File: config.mk
export PLATFORM = asap7
export DESIGN_NAME = turbo_rsc_encoder_flat
export DESIGN_NICKNAME = d
export VERILOG_FILES = /design/src/rtl/turbo_rsc_encoder_if.sv /design/src/rtl/turbo_rsc_encoder.sv /design/src/flat_wrapper.sv
export SDC_FILE = /design/constraint.sdc
export NUM_CORES = 1
export LEC_CHECK = 0
export BUFFER_PORTS_ARGS = -buffer_cell BUFx4_ASAP7_75t_R
export CORE_MARGIN = 0.75
export CORE_UTILIZATION = 45
export CORNER = WC
export DETAILED_ROUTE_END_ITERATION = 16
export HOLD_SLACK_MARGIN = 10.0
export MAX_ROUTING_LAYER = M5
export SLEW_MARGIN = 20
export SYNTH_ARGS = -nofsm -noshare
export SYNTH_HDL_FRONTEND = slang
export SYNTH_SLANG_ARGS = --single-unit
File: constraint.sdc
# times in ps, capacitances in fF
create_clock -name clk -period 770 [get_ports clk]
set_clock_uncertainty 5 [all_clocks]
set_input_delay 77 -clock clk [delete_from_list [all_inputs] [get_ports clk]]
set_output_delay 77 -clock clk [all_outputs]
set_load 2 [all_outputs]
File: src/rtl/turbo_rsc_encoder_if.sv
// Bit-stream bundle for one constituent RSC encoder.
//   Input side : dataIn, look_now_in, flag_long_in (driven by the master)
//   Output side: sys_out, par_out, valid_out, look_now_out, tail_out,
//                flag_long_out, overrun (driven by the encoder, the slave)
interface turbo_rsc_encoder_if;
  logic dataIn;
  logic look_now_in;
  logic flag_long_in;
  logic sys_out;
  logic par_out;
  logic valid_out;
  logic look_now_out;
  logic tail_out;
  logic flag_long_out;
  logic overrun;

  modport master (
    output dataIn, look_now_in, flag_long_in,
    input  sys_out, par_out, valid_out, look_now_out, tail_out,
           flag_long_out, overrun
  );

  modport slave (
    input  dataIn, look_now_in, flag_long_in,
    output sys_out, par_out, valid_out, look_now_out, tail_out,
           flag_long_out, overrun
  );
endinterface

File: src/rtl/turbo_rsc_encoder.sv
// LTE turbo constituent RSC encoder (g0 = 1+D^2+D^3 feedback, g1 = 1+D+D^3).
// Takes one serial bit per clock for a K-bit block framed by look_now_in,
// then appends 3 tail cycles that flush the trellis back to state 000.
// Ports:
//   clk   - system clock, rising edge
//   reset - synchronous, active-high
//   bus   - slave side of turbo_rsc_encoder_if (serial input, registered
//           systematic/parity outputs with framing and overrun flag)
//
// state | meaning
// IDLE  | waiting for look_now_in; accepting it encodes bit 0
// DATA  | encoding bits 1..K-1, cnt_q = index of the bit being consumed
// TAIL  | 3 termination cycles, cnt_q = tail index 0..2
module turbo_rsc_encoder #(
  parameter int K_SHORT = 1056,
  parameter int K_LONG  = 6144,
  parameter int CNT_W   = 13
) (
  input  logic              clk,
  input  logic              reset,
  turbo_rsc_encoder_if.slave bus
);

  localparam logic [CNT_W-1:0] LAST_S   = CNT_W'(K_SHORT - 1);
  localparam logic [CNT_W-1:0] LAST_L   = CNT_W'(K_LONG - 1);
  localparam logic [CNT_W-1:0] TAIL_END = CNT_W'(2);

  typedef enum logic [1:0] {IDLE, DATA, TAIL} state_t;

  state_t           state_q, state_d;
  logic [CNT_W-1:0] cnt_q, cnt_d;
  logic             flag_q, flag_d;
  logic             s1_q, s2_q, s3_q;

  logic sys_q, par_q, valid_q, look_q, tail_q, ovr_q;
  logic sys_d, par_d, valid_d, look_d, tail_d, ovr_d;

  logic             accept, consume, is_tail;
  logic             c_bit, a_bit, z_bit;
  logic [CNT_W-1:0] k_last, k_last_new;

  assign accept     = (state_q == IDLE) && bus.look_now_in;
  assign is_tail    = (state_q == TAIL);
  assign consume    = accept || (state_q == DATA) || is_tail;
  assign k_last     = flag_q ? LAST_L : LAST_S;
  assign k_last_new = bus.flag_long_in ? LAST_L : LAST_S;

  // Tail input is chosen so the feedback bit a becomes 0, draining the state.
  assign c_bit = is_tail ? (s2_q ^ s3_q) : bus.dataIn;
  assign a_bit = c_bit ^ s2_q ^ s3_q;
  assign z_bit = a_bit ^ s1_q ^ s3_q;

  always_ff @(posedge clk) begin
    if (reset) begin
      state_q <= IDLE;
      cnt_q   <= '0;
      flag_q  <= 1'b0;
      s1_q    <= 1'b0;
      s2_q    <= 1'b0;
      s3_q    <= 1'b0;
      sys_q   <= 1'b0;
      par_q   <= 1'b0;
      valid_q <= 1'b0;
      look_q  <= 1'b0;
      tail_q  <= 1'b0;
      ovr_q   <= 1'b0;
    end else begin
      state_q <= state_d;
      cnt_q   <= cnt_d;
      flag_q  <= flag_d;
      if (consume) begin
        s1_q <= a_bit;
        s2_q <= s1_q;
        s3_q <= s2_q;
      end
      sys_q   <= sys_d;
      par_q   <= par_d;
      valid_q <= valid_d;
      look_q  <= look_d;
      tail_q  <= tail_d;
      ovr_q   <= ovr_d;
    end
  end

  always_comb begin
    state_d = state_q;
    cnt_d   = cnt_q;
    flag_d  = flag_q;
    case (state_q)
      IDLE: begin
        if (bus.look_now_in) begin
          flag_d = bus.flag_long_in;
          if (k_last_new == '0) begin
            state_d = TAIL;
            cnt_d   = '0;
          end else begin
            state_d = DATA;
            cnt_d   = CNT_W'(1);
          end
        end
      end
      DATA: begin
        if (cnt_q == k_last) begin
          state_d = TAIL;
          cnt_d   = '0;
        end else begin
          cnt_d = cnt_q + CNT_W'(1);
        end
      end
      TAIL: begin
        if (cnt_q == TAIL_END) begin
          state_d = IDLE;
          cnt_d   = '0;
        end else begin
          cnt_d = cnt_q + CNT_W'(1);
        end
      end
      default: begin
        state_d = IDLE;
        cnt_d   = '0;
      end
    endcase
  end

  // Next values of the registered outputs.
  always_comb begin
    valid_d = consume;
    sys_d   = consume ? c_bit : 1'b0;
    par_d   = consume ? z_bit : 1'b0;
    look_d  = accept;
    tail_d  = is_tail;
    ovr_d   = bus.look_now_in && (state_q != IDLE);
  end

  assign bus.sys_out       = sys_q;
  assign bus.par_out       = par_q;
  assign bus.valid_out     = valid_q;
  assign bus.look_now_out  = look_q;
  assign bus.tail_out      = tail_q;
  assign bus.flag_long_out = flag_q;
  assign bus.overrun       = ovr_q;

endmodule

File: src/flat_wrapper.sv
// flat-port wrapper written by rule: the top's interface ports become plain ports
module turbo_rsc_encoder_flat 
#(
  parameter int K_SHORT = 1056,
  parameter int K_LONG  = 6144,
  parameter int CNT_W   = 13
)
  (clk, reset, bus_dataIn, bus_look_now_in, bus_flag_long_in, bus_sys_out, bus_par_out, bus_valid_out, bus_look_now_out, bus_tail_out, bus_flag_long_out, bus_overrun);
  turbo_rsc_encoder_if bus_i ();
  input  logic clk;
  input  logic reset;
  input wire logic [$bits(bus_i.dataIn)-1:0] bus_dataIn;
  input wire logic [$bits(bus_i.look_now_in)-1:0] bus_look_now_in;
  input wire logic [$bits(bus_i.flag_long_in)-1:0] bus_flag_long_in;
  output wire logic [$bits(bus_i.sys_out)-1:0] bus_sys_out;
  output wire logic [$bits(bus_i.par_out)-1:0] bus_par_out;
  output wire logic [$bits(bus_i.valid_out)-1:0] bus_valid_out;
  output wire logic [$bits(bus_i.look_now_out)-1:0] bus_look_now_out;
  output wire logic [$bits(bus_i.tail_out)-1:0] bus_tail_out;
  output wire logic [$bits(bus_i.flag_long_out)-1:0] bus_flag_long_out;
  output wire logic [$bits(bus_i.overrun)-1:0] bus_overrun;
  assign bus_i.dataIn = bus_dataIn;
  assign bus_i.look_now_in = bus_look_now_in;
  assign bus_i.flag_long_in = bus_flag_long_in;
  assign bus_sys_out = bus_i.sys_out;
  assign bus_par_out = bus_i.par_out;
  assign bus_valid_out = bus_i.valid_out;
  assign bus_look_now_out = bus_i.look_now_out;
  assign bus_tail_out = bus_i.tail_out;
  assign bus_flag_long_out = bus_i.flag_long_out;
  assign bus_overrun = bus_i.overrun;
  turbo_rsc_encoder #(.K_SHORT(K_SHORT), .K_LONG(K_LONG), .CNT_W(CNT_W)) u_core (.clk(clk), .reset(reset), .bus(bus_i));
endmodule
File: asap7_excerpts/config.mk
# Excerpt of asap7/config.mk
# A value set with ?= is a default, which the design's own settings replace.
export DONT_USE_CELLS          = *x1p*_ASAP7* *xp*_ASAP7*
export DONT_USE_CELLS          += SDF* ICG*
export IO_PLACER_H             ?= M4
export IO_PLACER_V             ?= M5
export MIN_ROUTING_LAYER       ?= M2
export MIN_CLK_ROUTING_LAYER   ?= M4
export MAX_ROUTING_LAYER       ?= M7
File: asap7_excerpts/tech.lef
# Excerpt of asap7/lef/asap7_tech_1x_201209.lef
LAYER M2
  TYPE ROUTING ;
  DIRECTION HORIZONTAL ;
  WIDTH 0.018 ;
  PITCH 0.045 0.036 ;
END M2
LAYER M3
  TYPE ROUTING ;
  DIRECTION VERTICAL ;
  PITCH 0.036 ;
  WIDTH 0.018 ;
END M3
LAYER M4
  TYPE ROUTING ;
  DIRECTION HORIZONTAL ;
  PITCH 0.048 ;
  WIDTH 0.024 ;
END M4
LAYER M5
  TYPE ROUTING ;
  DIRECTION VERTICAL ;
  PITCH 0.048 ;
  WIDTH 0.024 ;
END M5
LAYER M6
  TYPE ROUTING ;
  DIRECTION HORIZONTAL ;
  PITCH 0.064 ;
  WIDTH 0.032 ;
END M6
LAYER M7
  TYPE ROUTING ;
  DIRECTION VERTICAL ;
  PITCH 0.064 ;
  WIDTH 0.032 ;
  TYPE ROUTING ;
  DIRECTION VERTICAL ;
END M7
# Excerpt of asap7/lef/asap7sc7p5t_28_R_1x_220121a.lef
SITE asap7sc7p5t
  CLASS CORE ;
  SIZE 0.054 BY 0.270 ;
END asap7sc7p5t
File: asap7_excerpts/setRC.tcl
# Excerpt of asap7/setRC.tcl
# kohm/um and fF/um, for estimates until the routed wires are extracted.
set_layer_rc -layer M2 -resistance 4.62311E-02 -capacitance 1.84542E-01
set_layer_rc -layer M3 -resistance 3.63251E-02 -capacitance 1.53955E-01
set_layer_rc -layer M4 -resistance 2.03083E-02 -capacitance 1.89434E-01
set_layer_rc -layer M5 -resistance 1.93005E-02 -capacitance 1.71593E-01
set_layer_rc -layer M6 -resistance 1.18619E-02 -capacitance 1.76146E-01
set_layer_rc -layer M7 -resistance 1.25311E-02 -capacitance 1.47030E-01
set_wire_rc -signal -resistance 3.23151E-02 -capacitance 1.73323E-01
set_wire_rc -clock -resistance 5.13971E-02 -capacitance 1.44549E-01
File: asap7_excerpts/cells.lib
/* Parts of the Liberty data used for synthesis and timing (excerpt, values as in the source).
   Cells: for some kinds of gate, the type with the most total area after synthesis (run 1). It also
   covers part of the worst setup path after synthesis (run 1). Delay tables are given for some arcs
   of that path. All files have the units and conditions of the first. Other cells, attributes and
   tables are omitted. */
/* asap7/lib/NLDM/asap7sc7p5t_AO_RVT_SS_nldm_211120.lib.gz */
library (asap7sc7p5t_AO_RVT_SS_nldm_211120) {
  delay_model : table_lookup;
  capacitive_load_unit (1,ff);
  leakage_power_unit : "1pW";
  time_unit : "1ps";
  voltage_unit : "1V";
  nom_temperature : 100;
  nom_voltage : 0.63;
  operating_conditions (PVT_0P63V_100C) {
    process : 1;
    temperature : 100;
    voltage : 0.63;
  }
  cell (AO21x1_ASAP7_75t_R) {
    area : 0.08748;
    leakage_power () {
      value : 1595.57;
    }
    pin (Y) {
      direction : output;
      function : "(A1 * A2) + (B)";
    }
    pin (A1) {
      direction : input;
      capacitance : 0.514506;
      rise_capacitance : 0.514506;
      fall_capacitance : 0.50706;
    }
    pin (A2) {
      direction : input;
      capacitance : 0.528252;
      rise_capacitance : 0.528014;
      fall_capacitance : 0.528252;
    }
    pin (B) {
      direction : input;
      capacitance : 0.529141;
      rise_capacitance : 0.525341;
      fall_capacitance : 0.529141;
    }
  }
}
/* asap7/lib/NLDM/asap7sc7p5t_INVBUF_RVT_SS_nldm_220122.lib.gz */
library (asap7sc7p5t_INVBUF_RVT_SS_nldm_211120) {
  cell (INVx1_ASAP7_75t_R) {
    area : 0.04374;
    leakage_power () {
      value : 707.158;
    }
    pin (Y) {
      direction : output;
      function : "!A";
    }
    pin (A) {
      direction : input;
      capacitance : 0.578766;
      rise_capacitance : 0.578766;
      fall_capacitance : 0.578112;
    }
  }
}
/* asap7/lib/NLDM/asap7sc7p5t_SEQ_RVT_SS_nldm_220123.lib */
library (asap7sc7p5t_SEQ_RVT_SS_nldm_220123) {
  lu_table_template (delay_template_7x7) {
    variable_1 : input_net_transition;
    variable_2 : total_output_net_capacitance;
  }
  cell (DFFHQNx1_ASAP7_75t_R) {
    area : 0.2916;
    leakage_power () {
      value : 3148.24;
    }
    pin (QN) {
      direction : output;
      function : "IQN";
      timing () {
        related_pin : "CLK";
        timing_sense : non_unate;
        timing_type : rising_edge;
        cell_fall (delay_template_7x7) {
          index_1 ("5, 10, 20, 40, 80, 160, 320");
          index_2 ("0.72, 1.44, 2.88, 5.76, 11.52, 23.04, 46.08");
          values ( \
            "68.9433, 77.2515, 90.3294, 109.369, 140.568, 197.644, 309.42", \
            "70.7562, 79.0601, 92.1511, 111.196, 142.39, 199.458, 311.233", \
            "74.375, 82.6789, 95.7604, 114.813, 145.952, 203.077, 314.854", \
            "81.2066, 89.5065, 102.591, 121.647, 152.842, 209.916, 321.694", \
            "91.8459, 100.137, 113.216, 132.27, 163.476, 220.554, 332.333", \
            "106.723, 115.02, 128.135, 147.19, 178.431, 235.508, 347.295", \
            "127.73, 135.986, 149.019, 168.13, 199.333, 256.593, 368.331" \
          );
        }
      }
    }
    pin (CLK) {
      direction : input;
      capacitance : 0.446638;
      rise_capacitance : 0.446567;
      fall_capacitance : 0.446638;
    }
    pin (D) {
      direction : input;
      capacitance : 0.524726;
      rise_capacitance : 0.524726;
      fall_capacitance : 0.518657;
    }
    ff (IQN,IQNN) {
      clocked_on : "CLK";
      next_state : "!D";
    }
  }
}
/* asap7/lib/NLDM/asap7sc7p5t_SIMPLE_RVT_SS_nldm_211120.lib.gz */
library (asap7sc7p5t_SIMPLE_RVT_SS_nldm_211120) {
  lu_table_template (delay_template_7x7_x1) {
    variable_1 : input_net_transition;
    variable_2 : total_output_net_capacitance;
  }
  cell (AND3x1_ASAP7_75t_R) {
    area : 0.08748;
    leakage_power () {
      value : 1507.8;
    }
    pin (Y) {
      direction : output;
      function : "(A * B * C)";
    }
    pin (A) {
      direction : input;
      capacitance : 0.548668;
      rise_capacitance : 0.547046;
      fall_capacitance : 0.548668;
    }
    pin (B) {
      direction : input;
      capacitance : 0.511133;
      rise_capacitance : 0.511133;
      fall_capacitance : 0.501984;
    }
    pin (C) {
      direction : input;
      capacitance : 0.510343;
      rise_capacitance : 0.510343;
      fall_capacitance : 0.499426;
    }
  }
  cell (AND5x2_ASAP7_75t_R) {
    area : 0.2916;
    pin (Y) {
      direction : output;
      function : "(A * B * C * D * E)";
      timing () {
        related_pin : "D";
        timing_sense : positive_unate;
        timing_type : combinational;
        cell_fall (delay_template_7x7_x1) {
          index_1 ("5, 10, 20, 40, 80, 160, 320");
          index_2 ("5.76, 11.52, 23.04, 46.08, 92.16, 184.32, 368.64");
          values ( \
            "52.2191, 67.2587, 95.8689, 152.2, 264.207, 487.593, 933.916", \
            "53.8294, 68.8736, 97.4782, 153.821, 265.833, 489.215, 935.545", \
            "57.1816, 72.2282, 100.842, 157.172, 269.183, 492.568, 938.9", \
            "64.2602, 79.3164, 107.935, 164.259, 276.239, 499.656, 945.99", \
            "78.4566, 93.4995, 122.108, 178.374, 290.417, 513.807, 960.141", \
            "100.063, 115.572, 144.17, 200.468, 312.491, 535.965, 982.211", \
            "129.388, 145.608, 174.312, 230.732, 342.852, 566.18, 1012.53" \
          );
        }
      }
    }
    pin (A) {
      direction : input;
      capacitance : 0.930814;
      rise_capacitance : 0.92823;
      fall_capacitance : 0.930814;
    }
    pin (B) {
      direction : input;
      capacitance : 0.885103;
      rise_capacitance : 0.885103;
      fall_capacitance : 0.854227;
    }
    pin (C) {
      direction : input;
      capacitance : 0.912315;
      rise_capacitance : 0.912315;
      fall_capacitance : 0.880803;
    }
    pin (D) {
      direction : input;
      capacitance : 0.881985;
      rise_capacitance : 0.881985;
      fall_capacitance : 0.84316;
    }
    pin (E) {
      direction : input;
      capacitance : 0.86807;
      rise_capacitance : 0.86807;
      fall_capacitance : 0.830195;
    }
  }
  cell (OR3x1_ASAP7_75t_R) {
    area : 0.08748;
    leakage_power () {
      value : 1201.74;
    }
    pin (Y) {
      direction : output;
      function : "(A) + (B) + (C)";
    }
    pin (A) {
      direction : input;
      capacitance : 0.549179;
      rise_capacitance : 0.549179;
      fall_capacitance : 0.548439;
    }
    pin (B) {
      direction : input;
      capacitance : 0.510903;
      rise_capacitance : 0.504309;
      fall_capacitance : 0.510903;
    }
    pin (C) {
      direction : input;
      capacitance : 0.511424;
      rise_capacitance : 0.50249;
      fall_capacitance : 0.511424;
    }
  }
}
Word-level counts from Yosys, hierarchy flattened:

Cells that the tools add are included.
W data, S select, Z words.

* register bits: 25
* input bits: 5
* output and inout port bits: 7
* logic and storage cells: 49

* add/subtract/negate cells: 1
* equal/unequal tests: 7
* muxes and demuxes: 13
* bitwise logic cells: 6
* reductions and logical operators: 10

Operators with widths (count)
* $mux W13: 5
* $pmux W13 S3: 1
* $add A13 B1 Y13 const B: 1
* $eq A13 B13 Y1: 1
* $eq A13 B2 Y1 const B: 1
* $logic_not A13 Y1: 1
* $mux W2: 4
* $ne A2 B2 Y1 const B: 3
* $pmux W2 S3: 1
* $xor A1 B1 Y1: 5
* $reduce_and A3 Y1: 1
* $eq A2 B1 Y1 const B: 1
* $eq A2 B2 Y1 const B: 1
* $logic_and A1 B1 Y1: 2
* $logic_not A2 Y1: 1
* $logic_or A1 B1 Y1: 2
* $mux W1: 2
* $reduce_and A2 Y1: 1
* $reduce_bool A2 Y1: 1
* $reduce_or A2 Y1: 1
* $not A1 Y1: 1

Depth between registers and ports, before layout:

Gate-level depths: netlist (run 1).

* depth after elaboration: 6
* mapped depth: 7
* gate-level depth less buffers: 4

Least setup slack after synthesis (run 1):

Ideal clock, no wire load.

* kind: register to register
* start: reg u_core.cnt_q[8]
* end: reg u_core.cnt_q[9]
* setup time: 29.9 ps
* data arrival time: 324.7 ps
* data required time: 735.1 ps
* slack: 410.4 ps
* cell stages (with the launch flop): 6
* buffers on the path: 1
* clock period less this slack: 359.6 ps
* cells stage by stage: DFFHQNx1 -> AND5x2 -> AND5x2 -> OR3x2 -> BUFx12f -> AOI221x1

* word-level cells in the longest chain between the ends: 3
* elaborated cells between the ends (all ways): 6
* those cells by class: add/sub (1); eq/ne (2); mux (3)

RTL lines
* from (decl): line turbo_rsc_encoder.sv:31 `logic [CNT_W-1:0] cnt_q, cnt_d;`
* from (signal assigned): line turbo_rsc_encoder.sv:69 `cnt_q <= cnt_d;`
* $add A13 B1 Y13, or another cell as far along: line turbo_rsc_encoder.sv:107, turbo_rsc_encoder.sv:115
* $mux W13, on equally long branches: line turbo_rsc_encoder.sv:111, turbo_rsc_encoder.sv:103
* $pmux W13 S3 *: line turbo_rsc_encoder.sv:89 `case (state_q)`

Every way passes the cells marked *; elsewhere a longest branch is shown, timed or not.
A chain may end at the register's enable or synchronous reset.

Worst setup path after layout (run 1):

* start: reg u_core.cnt_q[7]
* end: reg u_core.cnt_q[12]

Same word-level chain as after synthesis.

The excerpt's cells in the synthesized netlist (run 1):

Instances and area
* DFFHQNx1: count 25, area 7.290 um^2
* AO21x1: count 14, area 1.225 um^2
* INVx1: count 21, area 0.919 um^2
* AND3x1: count 9, area 0.787 um^2
* OR3x1: count 9, area 0.787 um^2
* AND5x2: count 2, area 0.583 um^2
* types not in the excerpt (29): count 73, area 9.317 um^2
* all cells: count 153, area 20.908 um^2

Cell delays on the worst setup path before layout (run 1):

Ideal clock, no wire load.

* kind: register to register
* launch clock arrival: 0.0 ps

Arcs
* DFFHQNx1: arc CLK->QN, edge in and out rise->fall, input transition 0.0 ps, fanout 6, output load 4.22 fF, cell delay 97.3 ps
* AND5x2: arc D->Y, edge in and out fall->fall, input transition 67.4 ps, fanout 2, output load 1.30 fF, cell delay 62.3 ps
* AND5x2: arc C->Y, edge in and out fall->fall, input transition 16.5 ps, fanout 3, output load 1.92 fF, cell delay 43.5 ps
* OR3x2: arc C->Y, edge in and out fall->fall, input transition 19.5 ps, fanout 2, output load 2.95 fF, cell delay 64.0 ps
* BUFx12f: arc A->Y, edge in and out fall->fall, input transition 31.2 ps, fanout 10, output load 9.60 fF, cell delay 35.3 ps
* AOI221x1: arc A2->Y, edge in and out fall->rise, input transition 16.6 ps, fanout 1, output load 0.52 fF, cell delay 22.3 ps

* data arrival time: 324.7 ps
* data required time: 735.1 ps
* slack: 410.4 ps

==> run summary, run 1 <==
The maximum vdd ir drop is 0.772 mV. The number of warnings printed during yosys synthesis came out at 1. The most used flip-flop cell after synthesis is DFFHQNx1.

The post-layout total power is 0.0751 mW. Timing analysis after detailed placement gives a worst setup slack of 371 ps. The flow ran to the end, and the final reports show no timing, DRC or antenna violations. The achievable frequency came out at 2.48 GHz.

The floorplan step defined a core boundary enclosing 45.9 µm². The number of nets in the synthesized netlist is 158. The library cell used most frequently in the layout, excluding fill and tap cells, is DFFHQNx1. In this run the power density over the cells is 3280 mW/mm².

The largest area contributor in the netlist is DFFHQNx1. The clock latency on the worst-skew pair came out at 75 ps. The final setup TNS came out at 0 ps. The proportion of power drawn by flip-flops and latches came out at 50.0%. The detailed router finished its first iteration with 46 violations. The routed layout has 1298 vias. The average wire per standard cell is 1.60 µm.

The combinational group share of total power is 27.7%. The number of iterations in the first detailed-routing pass is 2. The worst slack on hold paths is 20.7 ps. The overall die height came out at 8.32 µm. The number of buffers added by the clock tree synthesis step came out at 3. The fraction of post-synthesis cell area in the top cell type by area is 34.9%. For this run the aggregate overflow at the end of global routing stands at 0. The layout filler cell count came out at 251. For the pin with the worst max-slew slack, the measured transition is 128 ps. After synthesis, the cell types taking the most area are DFFHQNx1 (35%), AO21x1 (5.9%), INVx1 (4.4%). The finished cells cover 22.9 µm².

The share of layout cells above drive strength 1 came out at 28.9%. The count of final max-slew check failures is 0. The total detailed-routing wirelength came out at 334 µm. CTS saw 25 sinks. 0 antenna diodes ended up in the layout. The reported net switching power came out at 0.0225 mW. The top-level I/O count is 12. The smallest setup slack after layout is 366 ps.

After the last flow step, the layout net total stands at 165. Of all flip-flops after synthesis, the portion carrying an async set or reset was 0%. The category of the critical setup timing path is reg2reg. The filler-free cell count of the finished design came out at 209.

The switching part of the total came out at 30.0%. The post-route DRC violation count is 0. The final critical path time including I/O delays and setup came out at 404 ps. In this run, the clock network consumes 22.3% of the power. The hold violation count in the final report came to 0.

The relative area change from synthesis to final layout is 9.41%. STA classifies the critical path startpoint as a flop. The worst slew margin relative to its limit is 60.0%. Clock tree synthesis selected as its root buffer the cell BUFx2. The global-route wire length before repair is 571 µm. The final number of setup-violating endpoints came out at 0.

The number of cell rows came out at 25. Summing the sequential cell areas from Yosys gives 34.9% of the chip area. The clock tree from TritonCTS is done. The internal power contribution is 0.0523 mW. The post-cts gate resize count came out at 0.

The congestion estimate from routability-driven global placement came to 0.531. The half-perimeter wire length of the detailed placement result came out at 252 µm. The starting utilization of the core area came out at 45.5%.

STA classifies the critical path endpoint as a flop. In the final layout, the multi-input gates occupy 11.7 µm². The total placed cells including tap cells came out at 205. The die width came out at 8.32 µm. The post-cts hold buffer count is 0. Along the worst path, the maximum fanout reaches 11. The min-delay analysis places its worst path in the category in2reg. Port buffering added 11 buffers.

The post-synthesis register bit count is 25. Setup repair after global routing left no endpoint under its margin. Clock-pin slew was measured on the worst setup and hold paths at 68 ps.

The number of nets with antenna violations after detailed routing is 0. The total placed instance area came out at 22.5 µm². The number of library cell types mapped by synthesis is 35.

The final standard cell utilization of the core came out at 49.8%. Leaving out fill and tap cells, the most frequent cells in the layout are DFFHQNx1 (25), INVx1 (21), AO21x1 (14), BUFx4 (11). The largest net degree at the start of global routing is 15. The deepest level of the CTS H-tree came out at 1. At the worst endpoint, the arrival time is 459 ps. The area of the mapped netlist came out at 20.9 µm². The number of buffers between clock root and the deepest sink came out at 2.

The die area is 69.2 µm². The mean post-synth cell area is 0.137 µm². The required time at the worst-slack endpoint came out at 825 ps. The area taken by flip-flops and latches came out at 7.29 µm². The leakage power of the design came out at 254 nW. The count of buffers added by post-CTS timing repair for setup came out at 0.

The number of global-route vias before repair came to 1327. Global routing consumed, over all layers together, 8.42% of the routing resources. The via density per instance came out at 6.21.

The max capacitance violation total came out at 0. The final critical path takes up 52.5% of the cycle. Synthesis produced a netlist whose cell count is 153.
-- routing by layer --
metal	part of all wire (%)	wire (µm)	up-vias	global-route usage [%]
M7	0	0	-	-
M6	0	0	0	-
M5	2.1	7	0	1.99
M4	4.5	15	9	1.10
M3	47	158	41	12.5
M2	46	152	704	15.8
M1	-	-	544	-
-- power by group through the flow --
| stage | Combinational [mW] | Sequential, mW | Clock (mW) |
|---|---|---|---|
| 6_report | 0.0208 | 0.0376 | 0.0167 |
| 5_1_grt | 0.0220 | 0.0379 | 0.0173 |
| 4_1_cts | 0.0208 | 0.0376 | 0.0166 |
| 3_5_place_dp | 0.0207 | 0.0389 | 0 |
| 3_3_place_gp | 0.0206 | 0.0388 | 0 |
| 2_1_floorplan | 0.0196 | 0.0378 | 0 |
-- kinds of logic after synthesis --
group	Yosys count	synth area share (%)
buf+inv	30	9.34
flops	25	34.9
xor+xnor	7	5.37
simple gates	49	24.3
compound gates	42	26.1
-- Yosys cell counts (4+ instances only) --
cell type / number
XOR2x2: 4
AND2x2: 4
NAND2x1: 6
AND3x1: 9
OA211x2: 4
DFFHQNx1: 25
NOR2x1: 7
AOI21x1: 4
OR3x1: 9
AO21x1: 14
OA21x2: 4
AOI22x1: 4
INVx1: 21
-- state kept, by name, indices dropped and copies added, names as in the netlist --
signal / flops
u_core.bus.tail_out: 1
u_core.bus.look_now_out: 1
u_core.s2_q: 1
u_core.bus.overrun: 1
u_core.bus.sys_out: 1
u_core.bus.par_out: 1
u_core.bus.valid_out: 1
u_core.s1_q: 1
u_core.cnt_q: 13
u_core.bus.flag_long_out: 1
u_core.state_q: 2
u_core.s3_q: 1
-- final cells by class --
class,count,area share [%]
tap,50,6.37
clock buffer,4,1.85
sequential,25,31.9
inverter,21,4.02
timing repair buffer,11,4.91
multi-input combinational,98,51.0
-- critical path, stage by stage (launching register included) --
cell	delay [ps]
DFFHQNx1	140
AND5x2	71
AND5x2	45
OR3x2	93
AOI22x1	33
-- worst paths after layout --
check                       start  cells after the start  slack (ps)                    to
setup / recovery  u_core.cnt_q[7]                      4         366      u_core.cnt_q[12]
hold / removal              reset                      2          21  u_core.bus.valid_out
hold reg to reg       u_core.s1_q                      2         103           u_core.s1_q
setup reg to reg  u_core.cnt_q[7]                      4         366      u_core.cnt_q[12]
(Power assumes the default switching activity.)
==> run 2, diff against run 1 <==
Clock period 770 ps to 390 ps, I/O delays scaled along.
==> run 2 against run 1 <==
Sequential power increased by 97%. Combinational power increased by 110%. Sequential share of layout area decreased by 1.1 points. Die area unchanged. Largest power group unchanged.
==> run summary, run 2 (same netlist as run 1, synthesis figures left out) <==
The die width came out at 8.32 µm (unchanged). The total detailed-routing wirelength came out at 355 µm (+6.3%). For hold timing, the worst endpoint is u_core.bus.flag_long_out. The starting utilization of the core area came out at 45.5% (unchanged). The count of final max-slew check failures is 0 (unchanged). The filler-free cell count of the finished design came out at 222 (+6.2%). The number of cells on the worst reg-to-reg path came out at 4 (unchanged). The run finished with clean final reports. The layout filler cell count came out at 236 (-6.0%). The internal power contribution was 0.0980 mW (+87%). Relative to the synthesized area, the layout overhead comes to 13.3%. STA classifies the critical path endpoint as a flop. The final RePlAce weighted congestion was 0.504 (-5.1%). The overall die height came out at 8.32 µm (unchanged). The number of buffers between clock root and the deepest sink came out at 2 (unchanged). The count of buffers added by post-CTS timing repair for setup was 0 (unchanged). The required time at the worst-slack endpoint is 437 ps (-388 ps).

TritonCTS built the clock tree. The top-level I/O count came out at 12 (unchanged). The post-route DRC violation count is 0 (unchanged). The worst slew margin relative to its limit was 65.2% (+5.2 points). The post-route clock period utilization is 96.5% (+44 points). The clock latency on the worst-skew pair is 74 ps (about the same). The reported net switching power is 0.0443 mW (+97%).

The via density per instance came out at 6.28 (+1.2%). The die area is 69.2 µm² (unchanged). In this run the critical register-to-register path is launched from u_core.state_q[1].

The number of cell rows came to 25 (unchanged). The flip-flop count of the largest register, all copies and words added came out at 13 (unchanged). Broken down by cell family, the worst path's largest delay share belongs to flip-flops. The number of nets with antenna violations after detailed routing was 0 (unchanged). The category of the critical setup timing path is reg2reg. The proportion of power drawn by flip-flops and latches was 52.0% (+2.0 points). The clock network fraction of design power is 17.9% (-4.4 points). The number of iterations in the first detailed-routing pass came out at 2 (unchanged). The signal arrival time at the worst endpoint came out at 423 ps (-35 ps). Setup repair after global routing left no endpoint under its margin. The maximum vdd ir drop came out at 1.19 mV (+54%). The max capacitance violation total came out at 0 (unchanged).

The hold violation count in the final report is 0 (unchanged). The worst setup path is launched from a flop. The area of the core region is 45.9 µm² (unchanged). The final critical path time including I/O delays and setup is 376 ps (-27.6 ps). In this run the worst setup path begins at u_core.state_q[1].

The total power per unit cell area came out at 6020 mW/mm² (+83%). The largest individual stage delay along the critical path comes from the cell DFFHQNx1. The leftover overflow at the end of global routing was 0 (unchanged).

The largest net degree at the start of global routing is 14 (-1). The number of global-route vias before repair is 1314 (-0.98%). The clock sink count was 25 (unchanged). The min-delay analysis places its worst path in the category in2reg.

In the layout the commonest cells are DFFHQNx1 (25), INVx1 (21), BUFx2 (17), AO21x1 (14), BUFx4 (11). The combined global-route utilization of all metal layers came out at 9.24% (+0.82 points). The highest cell delay on the worst timing path is 128 ps (-11 ps).

The leakage power of the design is 268 nW (+5.5%). The maximum fanout encountered on the critical timing path is 11 (unchanged). The launch instance of the worst min-delay path is bus_flag_long_in. The signal on the critical path passes through INVx1, NAND2x1, OR3x2, AOI22x1. The worst-case register-to-register setup slack is 14 ps (-352 ps).

The number of DRC markers after the initial detailed-route iteration came out at 39 (-15%). The root buffer cell chosen for the clock tree is BUFx2. The via count came to 1395 (+7.5%).

The deepest level of the CTS H-tree is 1 (unchanged). The combinational group share of total power came to 30.1% (+2.4 points). The share of layout cells above drive strength 1 is 34.3% (+5.4 points). The instance count along the most critical hold path came out at 3 (+1). More flip-flops sit in one register than any other, and that register is u_core.cnt_q. The endpoint of the lowest-slack register-to-register path is u_core.cnt_q[8]. The switching part of the total is 31.1% (+1.1 points). The total placed cells including tap cells came to 215 (+4.9%). The average wire per standard cell is 1.60 µm (about the same). The clock transition time at the flip-flop clock pins of the worst setup and hold paths was 63 ps (-6 ps). The number of buffer and inverter instances along the worst setup path was 1 (+1). The transition time at the pin with the least slew margin is 111 ps (-16.7 ps). The achievable frequency is 2.66 GHz (+7.3%). The final setup TNS came out at 0 ps (unchanged). In the final layout, the registers with the most flip-flops are u_core.cnt_q x13, u_core.state_q x2.

The net count of the finished layout is 178 (+7.9%). The number of buffers added by the clock tree synthesis step came to 3 (unchanged). The number of diodes added for antenna fixing is 0 (unchanged). The global-route wire length before repair came out at 608 µm (+6.5%). The number of input and output port buffers inserted is 11 (unchanged). The half-perimeter wire length of the detailed placement result is 268 µm (+6.4%). The final number of setup-violating endpoints is 0 (unchanged).

Leaving out fill and tap cells, the most frequent cell in the layout is DFFHQNx1.
run 2: cell types whose count changed in the layout (fill, tap and decap cells not counted):
| cell | change |
|---|---|
| BUFx2 | +14 |
| BUFx10 | -1 |
run 2: tightest hold or removal path: stages:
cell,delay (ps)
BUFx4,33
AND3x1,22
OA21x2,34
run 2: timing repair:
| action | CTS | global route |
|---|---|---|
| endpoints found under the hold margin | 7 | 0 |
| setup endpoints to repair | 0 | 0 |
| hold buffers | 3 | 0 |
| resized for setup | 0 | 0 |
run 2: how the worst max path moves through the flow:
stage                             endpoint  cells after the start
final                      u_core.cnt_q[8]                      4
after global routing           u_core.s1_q                      4
after floorplan            u_core.cnt_q[9]                      5
after global placement         u_core.s1_q                      4
after CTS                  u_core.cnt_q[8]                      4
after detailed placement  u_core.cnt_q[10]                      4
run 2: power by group through the flow:
stage	Clock (mW)	Combinational, mW	Sequential (mW)
after global placement	0	0.0419	0.0766
final	0.0255	0.0429	0.0742
after CTS	0.0260	0.0427	0.0741
after floorplan	0	0.0385	0.0745
after detailed placement	0	0.0420	0.0767
after global routing	0.0279	0.0451	0.0748
run 2: metal layers:
metal	routed length, µm	GRT usage, %
M4	19	1.53
M6	0	-
M3	167	13.5
M2	156	16.9
M5	10	2.63
M7	0	-
run 2: per-stage QoR:
step	worst slack (ps)	utilization, %	area [µm²]	total power [mW]	hold WS (ps)
finish	13.7	51.6	23.7	0.143	19.3
detailed placement	25.5	50.5	23.2	0.119	75.3
global placement	25.9	50.5	23.2	0.118	74.3
floorplan	30.4	-	20.9	0.113	29.8
global route	4.60	51.6	23.7	0.148	13.9
CTS	19.8	51.6	23.7	0.143	18.1
run 2: area by class of cell:
| class | count | area (µm²) | share of cell area (%) |
|---|---|---|---|
| Sequential cell | 25 | 7.29 | 30.8 |
| Clock buffer | 4 | 0.292 | 1.23 |
| Multi-Input combinational cell | 98 | 11.7 | 49.2 |
| Inverter | 21 | 0.919 | 3.88 |
| Tap cell | 50 | 1.46 | 6.15 |
| Timing Repair Buffer | 24 | 2.07 | 8.74 |
==> run 3, diff against run 2 <==
--- a/config.mk
+++ b/config.mk
@@ -6,4 +6,5 @@
 export NUM_CORES = 1
 export LEC_CHECK = 0
+export ABC_CLOCK_PERIOD_IN_PS = 390
 export BUFFER_PORTS_ARGS = -buffer_cell BUFx4_ASAP7_75t_R
 export CORE_MARGIN = 0.75
==> constraint.sdc (replaced) <==
# times in ps, capacitances in fF
create_clock -name clk -period 390 [get_ports clk]
set_clock_uncertainty 5 [all_clocks]
set_input_delay 19.5 -clock clk [delete_from_list [all_inputs] [get_ports clk]]
set_output_delay 19.5 -clock clk [all_outputs]
set_load 2 [all_outputs]
==> run 3 against run 2 <==
Critical path depth unchanged. Wire length shrank 0.85%. Critical endpoint unchanged. Count of clock-buffer cells in the layout unchanged. Global-route usage barely moved. Via count rose by 0.65%. Final cell count increased by 1.4%. Combinational power about the same. Sequential power hardly changed. Non-clock buffer count rose by 3. Core utilization grew 0.48 points. Sequential cell count unchanged. Critical path type unchanged. Largest power group unchanged.
==> run summary, run 3 (same netlist as run 1, synthesis figures left out) <==
The final critical path time including I/O delays and setup is 371 ps (-4.87 ps). The clock sink count came out at 25 (unchanged). The element type at the critical path start is a flop.

The number of DRC markers after the initial detailed-route iteration came to 49 (+26%). The number of diodes added for antenna fixing came to 0 (unchanged). The flip-flop count of the largest register, all copies and words added is 13 (unchanged).

The worst slew margin relative to its limit came out at 64.7% (-0.54 points). The count of buffers added by post-CTS timing repair for setup is 0 (unchanged). The final instance area came out at 23.9 µm² (+0.92%). The share of layout cells above drive strength 1 came out at 35.4% (+1.1 points). The endpoint of the worst hold path is u_core.cnt_q[10].

The global-route wire length before repair is 609 µm (+0.16%). The half-perimeter wire length of the detailed placement result is 268 µm (unchanged). The M4 wire length is 22 µm (+16%). The instance count along the most critical hold path is 4 (+1).

The signal arrival time at the worst endpoint is 419 ps (-5 ps). The launch instance of the worst min-delay path is reset. The max capacitance violation total came out at 0 (unchanged). The total power per unit cell area is 5970 mW/mm² (-0.78%). The deepest level of the CTS H-tree is 1 (unchanged). The post-route clock period utilization is 95.2% (-1.2 points). The number of global-route vias before repair is 1318 (+0.30%). The worst register-to-register path ends at u_core.cnt_q[8]. The number of buffers added by the clock tree synthesis step came out at 3 (unchanged). The transition time at the pin with the least slew margin is 113 ps (+1.73 ps). The die width is 8.32 µm (unchanged).

The M2 wire length is 154 µm (-1.3%). The register name with the most flops is u_core.cnt_q. In this run the critical register-to-register path is launched from u_core.state_q[1]. The combined global-route utilization of all metal layers came out at 9.23% (-0.014 points). The overall die height came out at 8.32 µm (unchanged).

The average wire per standard cell is 1.56 µm (-2.2%). The total placed instance area came to 23.2 µm² (unchanged). The number of nets with antenna violations after detailed routing is 0 (unchanged). The largest net degree at the start of global routing came out at 14 (unchanged). The total placed cells including tap cells came out at 215 (unchanged).

The reported net switching power is 0.0442 mW (-0.23%). The post-route DRC violation count came out at 0 (unchanged). The clock transition time at the flip-flop clock pins of the worst setup and hold paths came out at 62 ps (about the same).

The die area is 69.2 µm² (unchanged). The final setup TNS came out at 0 ps (unchanged). Setup repair after global routing left no endpoint under its margin. The via density per instance is 6.24 (-0.70%). The count of final max-slew check failures is 0 (unchanged). The clock network fraction of design power is 17.8% (about the same). The library cells used most frequently in the layout, excluding fill and tap cells, are DFFHQNx1 (25), INVx1 (21), BUFx2 (20), AO21x1 (14), BUFx4 (11). The internal power contribution is 0.0983 mW (+0.30%). The worst hold path class is in2reg. The switching part of the total is 31.0% (-0.12 points). The post-cts hold buffer count is 6 (+3). The largest registers in the layout are u_core.cnt_q x13, u_core.state_q x2. TritonCTS built the clock tree. The net count of the finished layout came out at 181 (+1.7%). The worst-case register-to-register setup slack came out at 19 ps (+5 ps).

The leakage power of the design came out at 271 nW (+1.1%). The final RePlAce weighted congestion came out at 0.504 (unchanged). The setup path with the least slack is of type reg2reg.

The area of the core region came out at 45.9 µm² (unchanged). The starting utilization of the core area was 45.5% (unchanged). The number of cells on the worst reg-to-reg path is 4 (unchanged). The number of input and output port buffers inserted is 11 (unchanged). The leftover overflow at the end of global routing came to 0 (unchanged).

The number of iterations in the first detailed-routing pass came out at 2 (unchanged). The final standard cell utilization of the core is 52.1% (+0.48 points). The number of buffers between clock root and the deepest sink came out at 2 (unchanged).

The maximum vdd ir drop is 1.19 mV (+0.11%). The worst setup path is captured at a flop. The post-cts gate resize count came out at 0 (unchanged). The cell at the root of the clock tree is BUFx2. The number of cell rows is 25 (unchanged).

The relative area change from synthesis to final layout came out at 14.4%. The hold violation count in the final report is 0 (unchanged). The achievable frequency came to 2.69 GHz (+1.3%). The total detailed-routing wirelength came out at 352 µm (-0.85%). The combinational group share of total power came out at 30.2% (about the same). The routed length on M3 is 166 µm (-0.60%). The clock latency on the worst-skew pair is 74 ps (about the same). The via count came out at 1404 (+0.65%). Leaving out fill and tap cells, the most frequent cell in the layout is DFFHQNx1. The final number of setup-violating endpoints came out at 0 (unchanged). The required time at the worst-slack endpoint came out at 437 ps (about the same).

The proportion of power drawn by flip-flops and latches came out at 51.9% (about the same). The filler-free cell count of the finished design was 225 (+1.4%). The top-level I/O count came out at 12 (unchanged). The maximum fanout encountered on the critical timing path came to 11 (unchanged). The flow ran to the end, and the final reports show no timing, DRC or antenna violations.
==> run 3: per-stage QoR <==
stage / hold slack [ps] / total power, mW / worst slack [ps]
after floorplan: 10.3 / 0.113 / 30.4
after global placement: 54.8 / 0.118 / 25.9
after detailed placement: 55.8 / 0.119 / 25.5
after CTS: 17.3 / 0.143 / 19.8
after global routing: 14.5 / 0.148 / 4.60
final: 17.8 / 0.143 / 18.6
==> run 3: worst max-delay path by stage <==
stage,startpoint,endpoint,slack (ps),depth (start not counted)
6_report,u_core.state_q[1],u_core.cnt_q[8],19,4
5_1_grt,u_core.state_q[0],u_core.s1_q,5,4
4_1_cts,u_core.cnt_q[9],u_core.cnt_q[8],20,4
3_5_place_dp,u_core.state_q[0],u_core.cnt_q[10],25,4
3_3_place_gp,u_core.state_q[1],u_core.s1_q,26,4
2_1_floorplan,u_core.cnt_q[8],u_core.cnt_q[9],30,5
==> run 3: layout make-up <==
class	instances	area (µm²)
clock buffer	4	0.292
fill	234	22.0
inverter	21	0.919
multi-input combinational	98	11.7
sequential	25	7.29
tap	50	1.46
timing repair buffer	27	2.29
==> run 3: routing by layer <==
metal / vias to the layer above / GRT usage, % / share of wire (%)
M7: - / - / 0
M6: 0 / - / 0
M5: 0 / 2.44 / 2.3
M4: 10 / 1.53 / 6.3
M3: 53 / 13.4 / 47
M2: 765 / 17.1 / 44
M1: 576 / - / -
==> run 3: power groups by stage <==
stage               combinational, mW  clock (mW)  sequential, mW
floorplan                      0.0385           0          0.0745
global route                   0.0454      0.0279          0.0748
detailed placement             0.0420           0          0.0767
global placement               0.0419           0          0.0766
finish                         0.0432      0.0255          0.0741
CTS                            0.0431      0.0260          0.0741
==> run 3: critical path, cell delays in order, from the launching register on <==
cell	delay [ps]
DFFHQNx1	128
INVx1	59
NAND2x1	29
OR3x2	94
AOI22x1	34
